File: src/rtl/apb_pkg.sv
// apb_pkg: shared state encodings, default widths and counter sizing for the APB requester
package apb_pkg;

    localparam int APB_ADDR_WIDTH     = 32;
    localparam int APB_DATA_WIDTH     = 32;
    localparam int APB_TIMEOUT_CYCLES = 16;

    localparam logic [1:0] APB_IDLE   = 2'b00;
    localparam logic [1:0] APB_SETUP  = 2'b01;
    localparam logic [1:0] APB_ACCESS = 2'b10;
    localparam logic [1:0] APB_RESP   = 2'b11;

    typedef enum logic [1:0] {
        ST_IDLE   = APB_IDLE,
        ST_SETUP  = APB_SETUP,
        ST_ACCESS = APB_ACCESS,
        ST_RESP   = APB_RESP
    } apb_m_state_t;

    // Counter wide enough to hold the threshold itself; never narrower than one bit.
    function automatic int ctr_width(input int cycles);
        return (cycles < 1) ? 1 : $clog2(cycles + 1);
    endfunction

endpackage

File: src/rtl/apb_timeout_ctr.sv
// apb_timeout_ctr: saturating wait-state counter that flags when the timeout threshold is reached
module apb_timeout_ctr
    import apb_pkg::*;
#(
    parameter int TIMEOUT_CYCLES = APB_TIMEOUT_CYCLES
) (
    input  logic pclk,
    input  logic presetn,
    input  logic clr,
    input  logic en,
    input  logic sat,
    output logic hit
);

    localparam int W = ctr_width(TIMEOUT_CYCLES);
    localparam logic [W-1:0] LIMIT = W'(TIMEOUT_CYCLES);
    localparam logic [W-1:0] MAX   = '1;

    logic [W-1:0] cnt;
    logic         at_top;

    // With sat high the count parks at the threshold; otherwise it parks at all-ones. It never wraps.
    assign at_top = sat ? (cnt == LIMIT) : (cnt == MAX);
    // A zero threshold disables the timeout entirely.
    assign hit = (TIMEOUT_CYCLES != 0) && (cnt == LIMIT);

    // Count enabled cycles until the parking value, clear has priority.
    always_ff @(posedge pclk or negedge presetn) begin
        if (!presetn)
            cnt <= '0;
        else if (clr)
            cnt <= '0;
        else if (en && !at_top)
            cnt <= cnt + 1'b1;
    end

endmodule

File: src/rtl/apb_m_if.sv
// apb_m_if: single-outstanding command/response to APB requester with bounded wait-state timeout
module apb_m_if
    import apb_pkg::*;
#(
    parameter int ADDR_WIDTH     = APB_ADDR_WIDTH,
    parameter int DATA_WIDTH     = APB_DATA_WIDTH,
    parameter int TIMEOUT_CYCLES = APB_TIMEOUT_CYCLES
) (
    input  logic                  pclk,
    input  logic                  presetn,
    input  logic                  cmd_valid,
    output logic                  cmd_ready,
    input  logic                  cmd_write,
    input  logic [ADDR_WIDTH-1:0] cmd_addr,
    input  logic [DATA_WIDTH-1:0] cmd_wdata,
    output logic                  rsp_valid,
    input  logic                  rsp_ready,
    output logic [DATA_WIDTH-1:0] rsp_rdata,
    output logic                  rsp_err,
    output logic                  rsp_timeout,
    output logic [ADDR_WIDTH-1:0] paddr,
    output logic [DATA_WIDTH-1:0] pwdata,
    output logic                  pwrite,
    output logic                  psel,
    output logic                  penable,
    input  logic [DATA_WIDTH-1:0] prdata,
    input  logic                  pready,
    input  logic                  pslverr
);

    apb_m_state_t state, state_nx;
    logic         hit;
    logic         in_access;

    assign in_access = (state == ST_ACCESS);
    assign cmd_ready = (state == ST_IDLE);

    apb_timeout_ctr #(
        .TIMEOUT_CYCLES(TIMEOUT_CYCLES)
    ) u_ctr (
        .pclk   (pclk),
        .presetn(presetn),
        .clr    (state == ST_SETUP),
        .en     (in_access && !pready),
        .sat    (1'b1),
        .hit    (hit)
    );

    // Next-state decode; pready is checked before the timeout so a late completer still wins.
    always_comb begin
        state_nx = state;
        case (state)
            ST_IDLE:   state_nx = cmd_valid ? ST_SETUP : ST_IDLE;
            ST_SETUP:  state_nx = ST_ACCESS;
            ST_ACCESS: state_nx = (pready || hit) ? ST_RESP : ST_ACCESS;
            ST_RESP:   state_nx = rsp_ready ? ST_IDLE : ST_RESP;
            default:   state_nx = ST_IDLE;
        endcase
    end

    // State and bus strobes are registered from the next state so the APB side is glitch-free.
    always_ff @(posedge pclk or negedge presetn) begin
        if (!presetn) begin
            state     <= ST_IDLE;
            psel      <= 1'b0;
            penable   <= 1'b0;
            rsp_valid <= 1'b0;
        end else begin
            state     <= state_nx;
            psel      <= (state_nx == ST_SETUP) || (state_nx == ST_ACCESS);
            penable   <= (state_nx == ST_ACCESS);
            rsp_valid <= (state_nx == ST_RESP);
        end
    end

    // Request fields are latched once at acceptance and held for the whole transfer.
    always_ff @(posedge pclk or negedge presetn) begin
        if (!presetn) begin
            paddr  <= '0;
            pwrite <= 1'b0;
            pwdata <= '0;
        end else if (cmd_ready && cmd_valid) begin
            paddr  <= cmd_addr;
            pwrite <= cmd_write;
            pwdata <= cmd_write ? cmd_wdata : '0;
        end
    end

    // Response is captured on leaving ACCESS and held until the next transfer completes.
    always_ff @(posedge pclk or negedge presetn) begin
        if (!presetn) begin
            rsp_rdata   <= '0;
            rsp_err     <= 1'b0;
            rsp_timeout <= 1'b0;
        end else if (in_access && pready) begin
            rsp_rdata   <= pwrite ? '0 : prdata;
            rsp_err     <= pslverr;
            rsp_timeout <= 1'b0;
        end else if (in_access && hit) begin
            rsp_rdata   <= '0;
            rsp_err     <= 1'b1;
            rsp_timeout <= 1'b1;
        end
    end

endmodule

File: config.mk
export PLATFORM = asap7
export DESIGN_NAME = apb_m_if
export DESIGN_NICKNAME = d
export VERILOG_FILES = /design/src/rtl/apb_pkg.sv /design/src/rtl/apb_timeout_ctr.sv /design/src/rtl/apb_m_if.sv
export SDC_FILE = /design/constraint.sdc
export NUM_CORES = 1
export LEC_CHECK = 0
export BUFFER_PORTS_ARGS = -buffer_cell BUFx2_ASAP7_75t_R
export CAP_MARGIN = 20
export CORE_ASPECT_RATIO = 0.8
export CORE_UTILIZATION = 55
export CORNER = WC
export CTS_CLUSTER_SIZE = 28
export DETAILED_ROUTE_END_ITERATION = 6
export GPL_ROUTABILITY_DRIVEN = 0
export PLACE_DENSITY = 0.85
export SLEW_MARGIN = 30
export SYNTH_ARGS = -nofsm -noshare
export SYNTH_HDL_FRONTEND = slang
export SYNTH_SLANG_ARGS = --single-unit
File: constraint.sdc
# times in ps, capacitances in fF
create_clock -name pclk -period 902 [get_ports pclk]
set_input_delay 45.1 -clock pclk [delete_from_list [all_inputs] [get_ports pclk]]
set_output_delay 45.1 -clock pclk [all_outputs]
set_load 1 [all_outputs]
Yosys cells after proc, flatten, opt, wreduce, memory -nomap -nowiden --
Cells that the tools add are included.
Word-level totals: logic and storage cells 44, bits in registers 109, latch bits 0, bits of input ports 103, memory bits (writable) 0, memory bits (read-only) 0, memories kept 0, output and inout port bits 103
Cells by class: reductions and logical operators 12, bitwise gates (word level) 0, shifts and indexed selects 0, magnitude comparators 0, add/subtract/negate cells 1, divide/modulo/power cells 0, multiply operators 0, mux-type cells 13, eq/ne operators 7
Operators with widths (number):
- 2-to-1 mux 32 bit | 4
- 2-to-1 mux 5 bit | 2
- == test 2 bit, second input constant | 4
- one-hot mux 2 bit (4 select lines) | 1
- adder 5 x 1 -> 5 bit, second input constant | 1
- == test 5 bit, second input constant | 1
- logical AND 1 bit | 5
- 2-to-1 mux 1 bit | 5
- == test 2 x 1 -> 1 bit, second input constant | 2
- nonzero test 2 bit | 2
- logical NOT 1 bit | 2
- logical NOT 2 bit | 1
- logical OR 1 bit | 2
- 2-to-1 mux 2 bit | 1

Depth between registers and ports, before layout --
Gate-level depths: netlist of run 1.
depth after elaboration 6, gate-level depth with buffers 7

By module --
From an unflattened synthesis of run 1, not the netlist that was laid out.
Second synthesis, totals: cell total of the unflattened synthesis 454, area, all modules 70.523 um2
Modules (own cells, without submodules):
- apb_m_if | sequential area each 39.424 um2, times used 1, area each 66.062 um2, cells each 420
- apb_timeout_ctr | sequential area each 1.895 um2, times used 1, area each 4.461 um2, cells each 34

Least setup slack after synthesis of run 1 --
Ideal clock, no wire load.
path kind flip-flop to flip-flop, start point register u_ctr.cnt[2], end point register rsp_rdata[22], setup time 33.0 ps, arrival time 330.1 ps, path buffers 2, cell stages (with the launch flop) 7, setup slack 538.9 ps, cells stage by stage DFFASRHQNx1 > AND2x4 > AND4x2 > OAI21x1 > BUFx6f > AO32x1 > BUFx3
On the way: word-level cells in the longest chain between the ends 3
RTL lines:
- start: declaration | RTL line apb_timeout_ctr.sv:19 | logic [W-1:0] cnt;
- start signal: assignment | RTL line apb_timeout_ctr.sv:34 | cnt <= cnt + 1'b1;
- == test 5 bit | RTL line apb_timeout_ctr.sv:25 | assign hit = (TIMEOUT_CYCLES != 0) && (cnt == LIMIT);
- logical AND 1 bit | RTL line apb_m_if.sv:99 | end else if (in_access && hit) begin
- nonzero test 2 bit (no line)
- end signal: assignment | RTL line apb_m_if.sv:96 | rsp_rdata <= pwrite ? '0 : prdata;
- end: declaration | RTL line apb_m_if.sv:18 | output logic [DATA_WIDTH-1:0] rsp_rdata,
Every way passes these cells. A chain may end at the register's enable or synchronous reset.

Final worst setup path of run 1 --
start point register state[1], end point register paddr[1]
On the way: word-level cells in the longest chain between the ends 2
RTL lines:
- start: declaration | RTL line apb_m_if.sv:31 | apb_m_state_t state, state_nx;
- start signal: assignment | RTL line apb_m_if.sv:69 | state <= state_nx;
- logical NOT 2 bit | RTL line apb_m_if.sv:36 | assign cmd_ready = (state == ST_IDLE);
- logical AND 1 bit | RTL line apb_m_if.sv:82 | end else if (cmd_ready && cmd_valid) begin
- end signal: assignment | RTL line apb_m_if.sv:83 | paddr <= cmd_addr;
- end: declaration | RTL line apb_m_if.sv:21 | output logic [ADDR_WIDTH-1:0] paddr,
Every way passes these cells.

==> summary.md, run 1 <==
The count of buffers added on input and output ports is 205. The worst path buffer plus inverter count works out to 4. Summed over all instances, the cell type with the most area after synthesis is DFFASRHQNx1. The run gives 0.312 mW as the internal power contribution. The clock net in this run drives a total of 109 sinks. For the worst setup path, the data required time is 977 ps.

The logs give 5711 for the via count of the first global-routing pass and 0 ps for the final setup TNS. The critical path goes through NAND2x2, INVx3, NAND2x1, BUFx3, BUFx3, BUFx3, OA21x2. Compared with the post-synthesis result, the final layout area differs by 40.9%.

Along the worst path, the maximum fanout reaches 45. For this design the ratio of total power to cell area is 4700 mW/mm^2. Kind of start point of the critical path: a flip-flop.

The post-detailed-route count of antenna-violating nets was 0; the highest achievable clock rate was 1940 MHz. The insertion delay of the later-clocked pin in the worst-skew pair is 97 ps, and the stage delay of the slowest cell on the critical path is 151 ps. The flow ran to the end, and the final reports show no timing, DRC or antenna violations.

The routed design uses 917 microns of M3 wire. After detailed routing, the average wire length per cell comes to 1.93 microns. For this block, wires on M2 add up to 558 microns. For the sequential fraction of design power, the log shows 0.422. The run gives 2.81 mm as the first-pass GRT wire length. The number of gates resized after CTS was 0.

Number of buffers on the longest clock path: 2. Among all stages on the critical path, the largest delay is contributed by DFFASRHQNx1. The top cell type's share of synthesized area is 0.570, and the depth of the CTS H-tree is 3. The minimum period implied by the final worst setup slack is 517 ps, and the total overflow reported by the global router is 0. Detailed routing inserted a total of 6198 vias. The remaining max-slew budget at the tightest pin is 0.438, and the final number of max-transition violations is 0.

In the layout the commonest cells are BUFx2, DFFASRHQNx1, TIEHIx1. The final critical-path share of the clock period works out to 0.573. Setup repair after global routing left no endpoint under its margin.

The tools report the final hold violation count as 0. The tools report the iteration count of the initial detailed-routing pass as 4. Detailed placement finished with a half-perimeter wire length of 1.20 mm. Mean cell area of the mapped netlist: 0.147 sq um. The post-synthesis cell type count was 30; the synthesis-stage register bit count was 109. The total core area came out at 128 sq um.

Share of power burned in the clock network: 0.117. Including well taps, the total number of placed cells is 828. Total routing resource utilization after global routing: 0.121. After detailed routing, the number of remaining DRC violations is 0. The synthesized netlist occupies a cell area of 72.5 sq um. The final layout contains routed wiring with a total length of 1.88 mm.

For the worst-case clock skew, the log shows 6.18 ps. Fraction of power consumed by combinational cells: 0.461. STA classifies the critical path endpoint as a flip-flop. The net switching share of the total power came out at 0.348. The number of instances in the synthesized netlist was 493. DRC violation total after the first TritonRoute iteration: 249.

The post-layout net count is 1000, and the die span in y is 12.3 microns. The logs give 0.167 mW for the net switching component of the power and 0 for the total inserted antenna cells. The worst-margin pin slew came out at 180 ps.

Ranked by total cell area, the synthesized netlist is headed by DFFASRHQNx1, AO21x1, INVx1, AO32x1, BUFx3. For the worst setup path, the data arrival time is 591 ps. The site row count was 37; the maximum number of pins on one net before global-route repair was 62. TritonCTS built the clock tree.

Fraction of final layout cells with drive strength greater than 1: 0.468. The proportion of synthesized chip area in sequential cells came out at 0.570. The tools report the peak ir drop on the vdd network as 0.00151 V. The critical path is of the reg -> reg type. The most common cell after layout, fill and taps aside is BUFx2.

The area of the die is 182 sq um. The finished layout holds 975 standard cells, fillers aside. After clock tree synthesis, the clock-pin slew on the worst setup and hold paths is 42 ps.

The clock buffer count from CTS was 9; the vias per cell was 6.36. The tightest min-delay check is of the in -> reg type. The number of setup buffers added after CTS is 0. For the number of warnings printed during yosys synthesis, the log shows 1.

The master cell of the clock root buffer is BUFx4. The effective utilization at floorplan was 0.567. Measured along the x axis, the die boundary spans 14.8 microns. Setup violations remaining at the end of the flow were counted as 0. The number of violations of the max-capacitance limit was 0; the reg-to-reg setup timing slack was 385 ps. The most repeated library cell on the critical path was BUFx3. Broken down by cell family, the worst path's largest delay share belongs to buffers and inverters. In the detailed route, the total length drawn on M4 is 294 microns. The logs give 206 for the I/O pin count and 1040 nW for the static leakage.
==> synthesized netlist by cell type <==
cell	count
TIEHIx1	1
OR3x1	6
OA21x2	4
NAND2x1	2
INVx2	2
XNOR2x1	1
DFFASRHQNx1	109
AND2x4	1
INVx6	9
OA31x2	1
AND4x2	1
INVx3	1
AO32x1	35
INVx1	100
BUFx3	45
AOI22x1	1
OAI22x1	1
OR4x1	3
AND3x1	37
BUFx6f	3
OA22x2	1
OAI21x1	7
AND2x2	32
AOI21x1	1
NAND2x2	1
BUFx2	18
OR5x1	1
NOR2x1	2
OR2x2	3
AO21x1	64
==> cell type report <==
cell class | count | area, sq um
fillers | 546 | 25.7
tie cells | 109 | 4.77
clock buffers | 14 | 1.49
clock inverters | 1 | 0.0729
well taps | 74 | 2.16
inverters | 112 | 5.61
repair buffers | 351 | 26.9
multi-input cells | 205 | 19.9
flip-flops and latches | 109 | 41.3
==> flip-flops by register name, indices dropped and copies added (netlist names) <==
name,count
rsp_err,1
state,2
penable,1
paddr,32
psel,1
rsp_rdata,32
pwrite,1
rsp_timeout,1
rsp_valid,1
pwdata,32
u_ctr.cnt,5
==> repair_timing <==
action	4_1_cts	5_1_grt
hold endpoints to repair	161	33
hold buffers	101	27
endpoints found under the setup margin	0	0
==> path summary, 6_finish.rpt <==
check	cells after the start	endpoint	from
worst max-delay path	7	paddr[1]	state[1]
worst min-delay path	3	rsp_rdata[19]	prdata[19]
worst max register to register	7	paddr[1]	state[1]
worst min register to register	1	rsp_err	rsp_err
max in group asynchronous	7	paddr[12]	presetn
min in group asynchronous	4	rsp_rdata[26]	presetn
==> metrics by stage <==
stage	power (mW)	hold slack (ps)	utilization	worst slack, ps	instance area [sq um]
2_1_floorplan	0.361	16.9	-	539	77.2
5_1_grt	0.497	-1.27	0.799	366	102
4_1_cts	0.473	0.856	0.774	394	99.0
6_report	0.480	5.81	0.799	385	102
3_5_place_dp	0.413	79.6	0.705	396	90.1
3_3_place_gp	0.405	78.3	0.697	364	89.1
==> worst min-delay path, stage by stage <==
cell and delay (ps):
BUFx2 23, BUFx2 27, AO32x1 36
==> power groups by stage <==
stage / Combinational (mW) / Clock [mW] / Sequential, mW
2_1_floorplan: 0.161 / 0 / 0.200
3_3_place_gp: 0.200 / 0 / 0.204
3_5_place_dp: 0.208 / 0 / 0.205
4_1_cts: 0.215 / 0.0560 / 0.202
5_1_grt: 0.233 / 0.0590 / 0.205
6_report: 0.221 / 0.0560 / 0.203
==> metal layers <==
layer | vias up | share of wire | track usage
M1 | 2243 | - | -
M7 | - | 0 | 0
M3 | 639 | 0.49 | 0.236
M2 | 3191 | 0.30 | 0.259
M5 | 2 | 0.057 | 0.0419
M6 | 2 | 0 | 0
M4 | 121 | 0.16 | 0.0605
==> logic make-up (layout without fill, tap and decap cells) <==
group	after synthesis	in the layout	synth area share
AND/OR/NAND/NOR	89	89	0.110
XOR/XNOR	1	1	0.00241
AO/OA/AOI/OAI	115	115	0.161
other	1	109	0.000603
buffers and inverters	178	478	0.156
flip-flops	109	109	0.570
Note: power is estimated with default switching activity, not from simulation.
==> inputs of run 2 (changes only) <==
Settings changed: CORE_UTILIZATION 55 to 51, PLACE_DENSITY 0.85 to 0.8.
Clock period 902 ps to 500 ps, I/O delays scaled along.
==> summary.md, run 2 (same netlist as run 1, synthesis figures left out) <==
The run finished with clean final reports. The total overflow reported by the global router came out at 0 (unchanged). TritonCTS built the clock tree. The number of violations of the max-capacitance limit is 0 (unchanged).

The number of buffers on the longest clock path was 2 (unchanged). For the total routing resource utilization after global routing, the log shows 0.123 (was 0.121). The worst-case clock skew was 6.97 ps (was 6.18 ps).

The tools report the final number of max-transition violations as 0 (unchanged). The final critical-path share of the clock period came out at 0.891 (was 0.573). The clock sink count is 109 (unchanged). Fraction of final layout cells with drive strength greater than 1: 0.509 (was 0.468). Power per standard cell area: 8190 mW/mm^2 (was 4700 mW/mm^2). The most common cell after layout, fill and taps aside was BUFx2 (unchanged). The total core area was 140 sq um (was 128 sq um); the die span in y was 12.7 microns (was 12.3 microns). The tools report the remaining max-slew budget at the tightest pin as 0.411 (was 0.438).

The worst-case setup margin in the final layout was 54.6 ps (was 385 ps). The insertion delay of the later-clocked pin in the worst-skew pair is 98 ps (was 97 ps). Largest registers in the final layout: paddr x32, pwdata x32, rsp_rdata x32 (unchanged). Die span in x: 15.3 microns (was 14.8 microns).

The post-detailed-route DRC marker count was 0 (unchanged); the total setup violations reported at the end of the flow was 0 (unchanged). Setup repair after global routing left no endpoint under its margin. For the total inserted antenna cells, the log shows 0 (unchanged). The stage delay of the slowest cell on the critical path came out at 151 ps (about the same). The final hold violation count is 0 (unchanged). The worst-margin pin slew is 188 ps (was 180 ps).

The tools report the master cell of the clock root buffer as BUFx4 (unchanged). The vias per cell was 6.31 (was 6.36). For the DRC violation total after the first TritonRoute iteration, the log shows 204 (was 249). The run gives 2250 MHz (was 1940 MHz) as the highest achievable clock rate. The site row count is 39 (was 37). HPWL after detailed placement: 1.21 mm (was 1.20 mm). The area of the die is 194 sq um (was 182 sq um). The tools report the depth of the CTS H-tree as 3 (unchanged). The area added between synthesis and finish works out to 47.2% (was 40.9%).

The tools report the via count of the routed design as 6652 (was 6198). Path class of the lowest-slack min-delay path: in -> reg (unchanged). The first-pass GRT wire length was 3.05 mm (was 2.81 mm); the count of buffers inserted at the top-level ports was 205 (unchanged). The critical path required time is 571 ps (was 977 ps). For the via count of the first global-routing pass, the log shows 6057 (was 5711). Most used cells in the layout excluding fill and tap cells: BUFx2, DFFASRHQNx1, TIEHIx1 (unchanged). Clock transition at the registers of the reported paths: 48 ps (was 42 ps). The average detailed-routed wire length per instance works out to 1.97 microns (was 1.93 microns). For the total length of routed wires, the log shows 2.07 mm (was 1.88 mm).

Iteration count of the initial detailed-routing pass: 4 (unchanged). For the I/O pin count, the log shows 206 (unchanged). The peak ir drop on the vdd network is 0.00318 V (was 0.00151 V), and the data arrival time of the critical path is 516 ps (was 591 ps). For the post-detailed-route count of antenna-violating nets, the log shows 0 (unchanged). The tools report the endpoint class of the critical path as a flip-flop (unchanged). Maximum number of pins on one net before global-route repair: 66 (was 62). The worst-path maximum fanout was 34 (was 45).

Classification of the worst setup path: reg -> reg (unchanged). Most repeated library cell on the critical path: BUFx2 (was BUFx3). The static leakage is 1080 nW (was 1040 nW). The run gives 0 ps (unchanged) as the final setup TNS. The effective utilization at floorplan was 0.518 (was 0.567).

The clock buffer count from CTS is 9 (unchanged), and the setup slack at placement is 86.1 ps (was 396 ps). Critical-path cell list: INVx1, AND3x1, BUFx2, AO32x1, BUFx2 (was NAND2x2, INVx3, NAND2x1, BUFx3, BUFx3, BUFx3, OA21x2). Cell with the biggest individual delay on the critical path: DFFASRHQNx1 (unchanged). The tools report the kind of start point of the critical path as a flip-flop (unchanged). The minimum period implied by the final worst setup slack is 445 ps (was 517 ps), and the post-layout net count is 1074 (was 1000).
run 2: cell count changes in the layout (fill, tap and decap cells not counted), moves of 2 or more:
| cell | change |
|---|---|
| INVx4 | +3 |
| BUFx16f | -2 |
| BUFx2 | +80 |
| BUFx12f | -2 |
| INVx5 | +2 |
| BUFx3 | -7 |
| BUFx6f | -2 |
| BUFx5 | +2 |
run 2: worst paths after layout:
check                      cells past startpoint            end       from  slack (ps)
min in group asynchronous                      4      paddr[11]    presetn           8
setup / recovery                               5  rsp_rdata[22]   state[1]          55
hold reg to reg                                1        rsp_err    rsp_err          89
max in group asynchronous                      4     pwdata[23]    presetn         426
setup reg to reg                               5  rsp_rdata[22]   state[1]          55
hold / removal                                 4   rsp_rdata[4]  prdata[4]           6
run 2: what timing repair did:
item,4_1_cts,5_1_grt
endpoints found under the hold margin,159,21
setup endpoints to repair,0,0
setup buffers,0,0
hold buffers,170,38
run 2: layer usage:
layer  vias to the layer above  routed length (microns)  share of wire  global-route usage
M7                           -                        0              0                   0
M6                           0                        0              0                   0
M5                           0                       86          0.042              0.0351
M4                         105                      376           0.18              0.0709
M3                         685                     1000           0.48               0.240
M2                        3470                      606           0.29               0.263
M1                        2392                        -              -                   -
run 2: per-stage QoR:
step / instance area (sq um) / std cells / power (mW) / hold slack [ps] / utilization
6_report: 107 / 1054 / 0.875 / 6.40 / 0.763
3_5_place_dp: 89.9 / 830 / 0.744 / 59.3 / 0.643
3_3_place_gp: 89.6 / 827 / 0.734 / 59.1 / 0.641
2_1_floorplan: 77.2 / 601 / 0.650 / -3.25 / -
4_1_cts: 104 / 1016 / 0.859 / -29.6 / 0.743
5_1_grt: 107 / 1054 / 0.906 / 0.410 / 0.763
run 2: area by class of cell:
class                   instances  area (sq um)
well taps                      78          2.27
multi-input cells             205          19.9
inverters                     112          5.61
clock buffers                   9         0.919
repair buffers                425          31.4
clock inverters                 7         0.612
fillers                       595          33.1
tie cells                     109          4.77
flip-flops and latches        109          41.3
run 2: report_power, final:
group	leakage [nW]	total [mW]	switching [mW]	internal [mW]
clock	24.8	0.101	0.0692	0.0316
sequential	239	0.364	0.0435	0.321
combinational	813	0.409	0.204	0.205
run 2: critical path: cells and delay by family, from the launching register on:
family / cells / cell delay, ps
buf+inv: 3 / 162
flops: 1 / 151
compound gates: 1 / 56
simple gates: 1 / 44
